===== src/rtl/banco_reg.sv =====
// rtl/banco_reg.sv - 2**N x ANCHO register file, one synchronous write port, two combinational read ports
module banco_reg #(
    parameter int ANCHO = 32,
    parameter int N     = 5
) (
    input  logic             clk,
    input  logic             rst,
    input  logic             we,
    input  logic [N-1:0]     addr_rd,
    input  logic [ANCHO-1:0] data_in,
    input  logic [N-1:0]     addr_rs1,
    input  logic [N-1:0]     addr_rs2,
    output logic [ANCHO-1:0] rs1,
    output logic [ANCHO-1:0] rs2
);

    localparam int NREG = 2**N;

    logic [ANCHO-1:0] mem_q [NREG];
    logic [ANCHO-1:0] mem_d [NREG];

    // Register 0 is ordinary storage, so every address takes the write.
    always_comb begin
        for (int i = 0; i < NREG; i++) begin
            mem_d[i] = mem_q[i];
        end
        if (we) begin
            mem_d[addr_rd] = data_in;
        end
    end

    always_ff @(posedge clk or negedge rst) begin
        if (!rst) begin
            for (int i = 0; i < NREG; i++) begin
                mem_q[i] <= '0;
            end
        end else begin
            for (int i = 0; i < NREG; i++) begin
                mem_q[i] <= mem_d[i];
            end
        end
    end

    // No write bypass: reads see the value stored before the current edge.
    assign rs1 = mem_q[addr_rs1];
    assign rs2 = mem_q[addr_rs2];

endmodule


===== config.mk =====
export PLATFORM = ihp-sg13g2
export DESIGN_NAME = banco_reg
export DESIGN_NICKNAME = d
export VERILOG_FILES = /design/src/rtl/banco_reg.sv
export SDC_FILE = /design/constraint.sdc
export NUM_CORES = 2
export LEC_CHECK = 0
export BUFFER_PORTS_ARGS = -buffer_cell sg13g2_buf_4
export CAP_MARGIN = 20
export CORE_MARGIN = 20
export CORE_UTILIZATION = 43
export CTS_CLUSTER_DIAMETER = 120
export CTS_CLUSTER_SIZE = 8
export DETAILED_ROUTE_END_ITERATION = 10
export HOLD_SLACK_MARGIN = 0.1
export SYNTH_ARGS = -nofsm -noshare
export SYNTH_HDL_FRONTEND = slang
export SYNTH_SLANG_ARGS = --single-unit
export TNS_END_PERCENT = 50

===== constraint.sdc =====
create_clock -name clk -period 0.9 [get_ports clk]
set_input_delay 0.045 -clock clk [delete_from_list [all_inputs] [get_ports clk]]
set_output_delay 0.045 -clock clk [all_outputs]
set_load 0.02 [all_outputs]

===== ihp-sg13g2_excerpts/config.mk =====
# From ihp-sg13g2/config.mk (excerpt)
# A value set with ?= is a default, which the design's own settings replace.
export DONT_USE_CELLS += \
sg13g2_lgcp_1 \
sg13g2_sighold \
sg13g2_slgcp_1 \
sg13g2_dfrbp_2
export IO_PLACER_V ?= Metal2
export IO_PLACER_H ?= Metal3
export CORE_MARGIN ?= 17.5
export PLACE_DENSITY ?= 0.65
export MIN_ROUTING_LAYER    ?= Metal2
export MAX_ROUTING_LAYER    ?= Metal5

===== ihp-sg13g2_excerpts/tech.lef =====
# From ihp-sg13g2/lef/sg13g2_tech.lef (excerpt)
LAYER Metal2
  TYPE ROUTING ;
  DIRECTION VERTICAL ;
  PITCH 0.48 ;
  WIDTH 0.20 ;
END Metal2
LAYER Metal3
  TYPE ROUTING ;
  DIRECTION HORIZONTAL ;
  PITCH 0.42 ;
  WIDTH 0.20 ;
END Metal3
LAYER Metal4
  TYPE ROUTING ;
  DIRECTION VERTICAL ;
  PITCH 0.48 ;
  WIDTH 0.20 ;
END Metal4
LAYER Metal5
  TYPE ROUTING ;
  DIRECTION HORIZONTAL ;
  PITCH 0.42 ;
  WIDTH 0.20 ;
END Metal5
# From ihp-sg13g2/lef/sg13g2_stdcell.lef (excerpt)
SITE CoreSite
  CLASS CORE ;
  SIZE 0.48 BY 3.78 ;
END CoreSite

===== ihp-sg13g2_excerpts/setRC.tcl =====
# From ihp-sg13g2/setRC.tcl (excerpt)
# Resistance in kohm and capacitance in pF, per um of wire. Final timing uses extracted values instead.
set_layer_rc -layer Metal2 -resistance 2.53519E-03 -capacitance 1.69121E-04
set_layer_rc -layer Metal3 -resistance 1.54329E-03 -capacitance 1.82832E-04
set_layer_rc -layer Metal4 -resistance 6.31424E-04 -capacitance 1.66454E-04
set_layer_rc -layer Metal5 -resistance 6.84051E-04 -capacitance 8.57431E-05
set_wire_rc -signal -resistance 2.07259E-03 -capacitance 1.73072E-04
set_wire_rc -clock -resistance 2.48603E-03 -capacitance 1.44812E-04

===== ihp-sg13g2_excerpts/cells.lib =====
/* An excerpt, not the whole library; the values are those that the flow read. Cells: for some kinds
   of gate, the type with the most total area after synthesis. It also covers part of the worst
   setup path after layout. Delay tables are given for some arcs of that path. Everything else is
   left out. */
/* ihp-sg13g2/lib/sg13g2_stdcell_typ_1p20V_25C.lib */
library (sg13g2_stdcell_typ_1p20V_25C) {
  delay_model : table_lookup;
  capacitive_load_unit (1,pf);
  leakage_power_unit : "1pW";
  time_unit : "1ns";
  voltage_unit : "1V";
  input_threshold_pct_fall : 50;
  input_threshold_pct_rise : 50;
  nom_temperature : 25;
  nom_voltage : 1.2;
  output_threshold_pct_fall : 50;
  output_threshold_pct_rise : 50;
  slew_lower_threshold_pct_fall : 20;
  slew_lower_threshold_pct_rise : 20;
  slew_upper_threshold_pct_fall : 80;
  slew_upper_threshold_pct_rise : 80;
  operating_conditions (sg13g2_stdcell_typ_1p20V_25C) {
    process : 1;
    temperature : 25;
    voltage : 1.2;
  }
  lu_table_template (TIMING_DELAY_7x7ds1) {
    variable_1 : input_net_transition;
    variable_2 : total_output_net_capacitance;
  }
  cell (sg13g2_buf_16) {
    area : 45.36;
    cell_leakage_power : 1385.39;
    pin (X) {
      direction : "output";
      function : "A";
    }
    pin (A) {
      direction : "input";
      capacitance : 0.0170499;
    }
  }
  cell (sg13g2_dfrbpq_1) {
    area : 48.9888;
    cell_leakage_power : 510.516;
    pin (Q) {
      direction : "output";
      function : "IQ";
      timing () {
        related_pin : "CLK";
        timing_sense : non_unate;
        timing_type : rising_edge;
        cell_fall (TIMING_DELAY_7x7ds1) {
          index_1 ("0.0186, 0.0966, 0.174, 0.3294, 0.6408, 1.263, 2.5074");
          index_2 ("0.001, 0.0234, 0.039, 0.0648, 0.108, 0.18, 0.3");
          values ( \
            "0.154285, 0.209118, 0.243731, 0.300859, 0.396453, 0.555453, 0.820278", \
            "0.191894, 0.246853, 0.281603, 0.338701, 0.434144, 0.593605, 0.857955", \
            "0.217177, 0.272107, 0.306819, 0.363899, 0.459339, 0.618299, 0.883161", \
            "0.253708, 0.308658, 0.343414, 0.400468, 0.495945, 0.654813, 0.919667", \
            "0.304544, 0.359502, 0.394272, 0.451322, 0.546755, 0.705678, 0.97054", \
            "0.373717, 0.428682, 0.463415, 0.520528, 0.615938, 0.774976, 1.03977", \
            "0.460282, 0.51517, 0.549932, 0.607023, 0.702482, 0.861511, 1.12629" \
          );
        }
      }
    }
    pin (CLK) {
      direction : "input";
      capacitance : 0.00276968;
    }
    pin (D) {
      direction : "input";
      capacitance : 0.00141962;
    }
    pin (RESET_B) {
      direction : "input";
      capacitance : 0.00508666;
    }
    ff (IQ,IQN) {
      clear : "RESET_B'";
      clocked_on : "CLK";
      next_state : "D";
    }
  }
  cell (sg13g2_mux2_1) {
    area : 18.144;
    cell_leakage_power : 246.339;
    pin (X) {
      direction : "output";
      function : "(!S*A0)+(S*A1)";
    }
    pin (A0) {
      direction : "input";
      capacitance : 0.00278055;
    }
    pin (A1) {
      direction : "input";
      capacitance : 0.00288461;
    }
    pin (S) {
      direction : "input";
      capacitance : 0.00505031;
    }
  }
  cell (sg13g2_mux4_1) {
    area : 38.1024;
    pin (X) {
      direction : "output";
      function : "(A0*(!S0*!S1))+(A1*(S0*!S1))+(A2*(!S0*S1))+(A3*(S0*S1))";
      timing () {
        related_pin : "A3";
        timing_sense : positive_unate;
        timing_type : combinational;
        cell_fall (TIMING_DELAY_7x7ds1) {
          index_1 ("0.0186, 0.0966, 0.174, 0.3294, 0.6408, 1.263, 2.5074");
          index_2 ("0.001, 0.0234, 0.039, 0.0648, 0.108, 0.18, 0.3");
          values ( \
            "0.171646, 0.252591, 0.292632, 0.35304, 0.450289, 0.609899, 0.875172", \
            "0.202228, 0.283032, 0.323331, 0.383775, 0.480932, 0.640871, 0.905893", \
            "0.227146, 0.308496, 0.348614, 0.409296, 0.506531, 0.666243, 0.931639", \
            "0.267934, 0.351823, 0.392339, 0.453465, 0.551104, 0.710953, 0.976282", \
            "0.329568, 0.418673, 0.460433, 0.522594, 0.620875, 0.781179, 1.04643", \
            "0.412592, 0.512076, 0.556659, 0.621203, 0.719968, 0.880527, 1.14614", \
            "0.519973, 0.63789, 0.687234, 0.755539, 0.857572, 1.0203, 1.2863" \
          );
        }
      }
    }
    pin (A0) {
      direction : "input";
      capacitance : 0.0027824;
    }
    pin (A1) {
      direction : "input";
      capacitance : 0.00275974;
    }
    pin (A2) {
      direction : "input";
      capacitance : 0.00278105;
    }
    pin (A3) {
      direction : "input";
      capacitance : 0.00284281;
    }
    pin (S0) {
      direction : "input";
      capacitance : 0.00824878;
    }
    pin (S1) {
      direction : "input";
      capacitance : 0.00501805;
    }
  }
  cell (sg13g2_nand4_1) {
    area : 10.8864;
    pin (Y) {
      direction : "output";
      function : "!(A*B*C*D)";
      timing () {
        related_pin : "A";
        timing_sense : negative_unate;
        timing_type : combinational;
        cell_fall (TIMING_DELAY_7x7ds1) {
          index_1 ("0.0186, 0.0966, 0.174, 0.3294, 0.6408, 1.263, 2.5074");
          index_2 ("0.001, 0.0234, 0.039, 0.0648, 0.108, 0.18, 0.3");
          values ( \
            "0.0571422, 0.23621, 0.358715, 0.560983, 0.899797, 1.46363, 2.40448", \
            "0.0832838, 0.269501, 0.392465, 0.595222, 0.934148, 1.49842, 2.43911", \
            "0.101703, 0.302745, 0.426483, 0.629321, 0.968394, 1.53301, 2.47339", \
            "0.128065, 0.362824, 0.492718, 0.69756, 1.03638, 1.60097, 2.54196", \
            "0.166688, 0.458366, 0.607765, 0.829731, 1.17673, 1.74079, 2.68016", \
            "0.222943, 0.598115, 0.783269, 1.04512, 1.43144, 2.02012, 2.9652", \
            "0.306275, 0.798252, 1.03454, 1.36326, 1.83016, 2.50546, 3.51282" \
          );
        }
      }
    }
    pin (A) {
      direction : "input";
      capacitance : 0.00287103;
    }
    pin (B) {
      direction : "input";
      capacitance : 0.00301034;
    }
    pin (C) {
      direction : "input";
      capacitance : 0.00302907;
    }
    pin (D) {
      direction : "input";
      capacitance : 0.00299934;
    }
  }
  cell (sg13g2_nor2_1) {
    area : 7.2576;
    cell_leakage_power : 82.9235;
    pin (Y) {
      direction : "output";
      function : "!(A+B)";
    }
    pin (A) {
      direction : "input";
      capacitance : 0.00304068;
    }
    pin (B) {
      direction : "input";
      capacitance : 0.00291906;
    }
  }
  cell (sg13g2_or4_1) {
    area : 14.5152;
    cell_leakage_power : 124.109;
    pin (X) {
      direction : "output";
      function : "(A+B+C+D)";
    }
    pin (A) {
      direction : "input";
      capacitance : 0.00258785;
    }
    pin (B) {
      direction : "input";
      capacitance : 0.00249715;
    }
    pin (C) {
      direction : "input";
      capacitance : 0.00246439;
    }
    pin (D) {
      direction : "input";
      capacitance : 0.00238229;
    }
  }
}

# Word level (Yosys, flattened, before mapping)
# Cells that the tools add are included.
# word_totals
ff_bits	1024
# classes
n_bitwise	3
n_lt_le_gt_ge	4
mux	9
reduce_logical	1
# op_table
operator	count
$bwmux W1024	1
$bmux W32 S5	2
$demux W32 S5	1
$mux W32	5
$ge A6 B6 Y1 const B	3
$not A5 Y6	3
$lt A6 B1 Y1 const B	1
$logic_and A1 B1 Y1	1

# Depth between registers and ports, before layout
# depth
word_depth	6
mapped_depth	8

# Least setup slack after synthesis
# OpenSTA, ideal clock, no wires.
# synth_path
path_kind	input -> output
from	input addr_rs2[2]
to	output rs2[11]
arrival_ps	915
stages	6
slack_ps	-60
path_buffers	3
cell_sequence	buf_8 -> buf_16 -> buf_4 -> mux4_1 -> a22oi_1 -> nand4_1
# synth_via
elab_chain_cells	4
# synth_lines
element	line_no	text
start: declaration	12	input logic [N-1:0] addr_rs2,
$not A5 Y6 (implied by the code)	46	assign rs2 = mem_q[addr_rs2];
$bmux W32 S5	46	
$mux W32 (implied by the code) (2 in a row)	46	
end: declaration	14	output logic [ANCHO-1:0] rs2
# Every way passes these cells. The select of a mux whose other input is x is not followed.

# Worst setup path after layout
# layout_path
from	register mem_q[161] (netlist bit)
to	output rs1[1]
# layout_via
elab_chain_cells	3
# layout_lines
element	line_no	text
start: declaration	19	logic [ANCHO-1:0] mem_q [NREG];
start signal: indexed assignment	39	mem_q[i] <= mem_d[i];
$bmux W32 S5	45	assign rs1 = mem_q[addr_rs1];
$mux W32 (implied by the code) (2 in a row)	45	
end: declaration	13	output logic [ANCHO-1:0] rs1,
# Every way passes these cells. The select of a mux whose other input is x is not followed.

# Use of the excerpt's cells after synthesis
# synth_cell_usage
cell_type	count	area_um2
dfrbpq_1	1024	50164.5
mux2_1	1526	27687.7
mux4_1	271	10325.8
buf_16	79	3583.4
nor2_1	379	2750.6
or4_1	116	1683.8
nand4_1	61	664.1
types not in the excerpt (23)	764	9515.2
total	4220	106375.2

# Worst setup path after layout, arc by arc
# Extracted parasitics: loads include the wires, and delays are computed at the effective capacitance, not at the whole load.
# layout_launch
path_kind	register -> output
launch_clk_at_ns	0.4869
# layout_arcs
cell_type	arc	edge_in_out	input_wire_delay_ns	input_slew_ns	fanout	load_cap_pF	arc_delay_ns
dfrbpq_1	CLK->Q	rise->fall	0.0000	0.0252	2	0.0088	0.1766
buf_2	A->X	fall->fall	0.0000	0.0359	2	0.0148	0.0876
mux4_1	A3->X	fall->fall	0.0003	0.0351	1	0.0060	0.1961
a22oi_1	A1->Y	fall->rise	0.0001	0.0475	1	0.0127	0.1343
nand4_1	A->Y	rise->fall	0.0002	0.1414	1	0.0268	0.3148
buf_4	A->X	fall->fall	0.0016	0.3191	1	0.0226	0.1740
# layout_capture
arrival_ns	1.5729
t_required_ns	0.8550
slack_ns	-0.7179

==> metrics <==
status finished, violations left; failing checks fanout limit, setup timing; Netlist cell types 30; antenna cells 0; FF-to-FF setup slack ~0.01 ns; Fin Hold WS ~0.11 ns; Die X about 540 µm; Yosys reg bits about 1000; reg2reg start mem_q[801]$_DFFE_PN0P_; Worst-path clk slew ~0.030 ns; GRT Metal3 Usage 0.2135; grt ovf 0; Root Driver buf_16; core area about 240000 µm²; largest net degree at the start of global routing 17; Worst Hold Path EP mem_q[289]$_DFFE_PN0P_; Initial Util 0.4358; Crit Path Category reg2out; layout net count between 5000 and 6000; Overall Power around 140 mW; Avg Cell Area, Syn ~25 µm²; CTS tree built; Post-Route WL 279100 µm; DRC 0; CP required 0.85 ns; drt first pass iters 5; Synth top area share 0.4716; cell taking the most area after synthesis dfrbpq_1; clk sink count 1024; vias roughly 42000; Reg2Reg Depth 3; wire per inst between 40 and 50 µm; initial antenna violation count 0; synth warn 1; syn nets 4270; Worst Max-Slew Pin Slew approximately 0.38 ns; relative slew slack 0.8478; DRT antenna net count 0; Skew-Pair Late Insertion Delay ~0.41 ns; Top reg by flops mem_q; vias per inst slightly above 7; Worst setup EP type output port; max reg flops ~1000; GRT Metal2 Usage 0.2748; via count of the first global-routing pass roughly 44000; leak pwr approximately 8300 nW; max-fanout violation count 1; worst-path cell chain buf_2 -> mux4_1 -> a22oi_1 -> nand4_1 -> buf_4; Post-Synthesis Cell Area 106400 µm²; Final Skew 0 ns; Critical Path Source Type flip-flop; Fmax approximately 600 MHz; Total Routing Usage GR 0.1217; final setup violating endpoints between 1000 and 1500; n_taps 0; fin crit period approximately 1.6 ns; WL Metal3 about 140000 µm; crit path DAT between 1.5 and 2 ns; slowest stage cell, crit path nand4_1; Synth-to-Final Area Change 23.29%; chip height approximately 540 µm; fraction of layout instances using a drive strength above 1 0.2038; largest registers mem_q: 1024 flops; GRT Metal4 Usage 0.003722; Top Usage Layer GRT Metal2; Seq/Total Area, Yosys 0.4716; Die ar. 288800 µm²; hold_sp addr_rd[3]; Hold Path Depth 5; DRT iter0 DRCs 2534; pwr dens 1096 nW/µm²; peak per-stage delay on the critical path a little over 0.3 ns; Final Slew Violations 0; # fillers between 10000 and 15000; H-tree levels 5; WL Metal2 between 100000 and 150000 µm; Final HPWL DP approximately 210000 µm; max_cap viols 0; Hold/Removal Path Class in2reg; num rows 130; final hold violations 0; Max VDD drop 49.13 mV; port buffer count 113; worst-case clock buffer depth 4; RD Place Congestion ~0.5; final worst path period share 1.798; Final WS setup -0.7179 ns; RSZ-0062 raised after global routing yes; post-synthesis cell count 4220; RR Endpoint mem_q[801]$_DFFE_PN0P_; global-route wire length before repair between 300000 and 400000 µm; total CTS buffers ~180; top cells by area, synth dfrbpq_1 (47%), mux2_1 (26%), mux4_1 (9.7%), buf_16 (3.4%), buf_8 (2.8%); CP max FO 2; Metal4 WL post-DR 9281 µm; IO Pins approximately 110
[report_power, final]
part | internal, mW | total [mW] | switching, mW
sequential | 73.3 | 77.1 | 3.80
combinational | 14.3 | 23.2 | 8.94
clock | 28.7 | 43.4 | 14.8
total | 116 | 144 | 27.5
[critical path, delay by kind of cell, from the launching register on]
family / cells / cell delay [ns]
and+or+nand+nor: 1 / 0.31
buffers and inverters: 2 / 0.26
AOI/OAI and AO/OA: 1 / 0.13
muxes: 1 / 0.20
DFF: 1 / 0.18
[cells in the final DEF, fill, tap and decap left out, drive strengths merged]
master / n
nor2b: 12
nand3: 6
nor2: 388
or2: 7
dlygate4sd3: 68
and3: 3
nor3: 9
nand3b: 2
mux4: 271
a22oi: 130
mux2: 1526
nand4: 61
and2: 16
nand2: 14
buf: 2126
nand2b: 12
dfrbpq: 1024
or4: 116
a221oi: 1
inv: 5
o21ai: 116
[synth_stat cells]
library cell,n
buf_16,79
or4_1,116
nand3_1,6
nand2_1,10
o21ai_1,116
nand2b_2,5
nand2b_1,7
inv_1,1
nand2_2,4
nor2b_2,6
buf_4,122
a22oi_1,130
and3_1,3
nand4_1,61
buf_1,134
buf_2,40
buf_8,126
nor2_2,9
dfrbpq_1,1024
or2_1,7
nor2b_1,6
and2_1,16
mux4_1,271
nor3_2,5
inv_2,4
nor3_1,4
nand3b_1,2
nor2_1,379
a221oi_1,1
mux2_1,1526
[logic make-up (layout without fill, tap and decap cells)]
group	count (synthesis)	after routing	synth area share
AOI/OAI and AO/OA	247	247	0.02329
buffers and inverters	506	2199	0.09115
DFF	1024	1024	0.4716
muxes	1797	1797	0.3574
and+or+nand+nor	646	646	0.05663
[area by class of cell]
cell class                 instances  area [µm²]  share of cell area
multi-input combinational       2690       46540              0.3549
sequential                      1024       50360              0.3839
timing repair buffer            2017       26190              0.1997
clock buffer                     177        8029             0.06122
inverter                           5       34.47           0.0002628
[worst max path at each step]
stage                                 from      end  slack [ns]  cells past startpoint
global route        mem_q[161]$_DFFE_PN0P_   rs1[1]       -1.19                      5
detailed placement             addr_rs1[1]   rs1[1]       -0.86                      8
CTS                 mem_q[161]$_DFFE_PN0P_   rs1[1]       -0.79                      5
finish              mem_q[161]$_DFFE_PN0P_   rs1[1]       -0.72                      5
floorplan                      addr_rs2[2]  rs2[16]       -0.06                      6
global placement               addr_rs2[0]  rs2[27]       -0.76                      9
[through the flow]
step / utilization / setup TNS (ns) / worst slack, ns / std cells / cell area (µm²)
after floorplan: - / -2.486 / -0.05952 / 4220 / 106400
after global placement: 0.4962 / -214.34 / -0.7588 / 5620 / 121100
after detailed placement: 0.4964 / -232.06 / -0.8618 / 5625 / 121200
after CTS: 0.5333 / -166.69 / -0.7900 / 5865 / 130200
after global routing: 0.5372 / -147.81 / -1.192 / 5913 / 131200
final: 0.5372 / -317.42 / -0.7179 / 5913 / 131200
[routing by layer]
| layer | up-vias | share of wire |
|---|---|---|
| Metal5 | - | 0.00061 |
| Metal4 | 22 | 0.033 |
| Metal3 | 1141 | 0.48 |
| Metal1 | 20190 | - |
| Metal2 | 20770 | 0.48 |
[what timing repair did]
item	in CTS	in global routing
endpoints found under the setup margin	64	600
pin swaps	67	74
hold endpoints to repair	1157	597
hold buffers	37	34
resized for setup	71	116
setup buffers	26	16
Note: power is estimated with default switching activity, not from simulation.
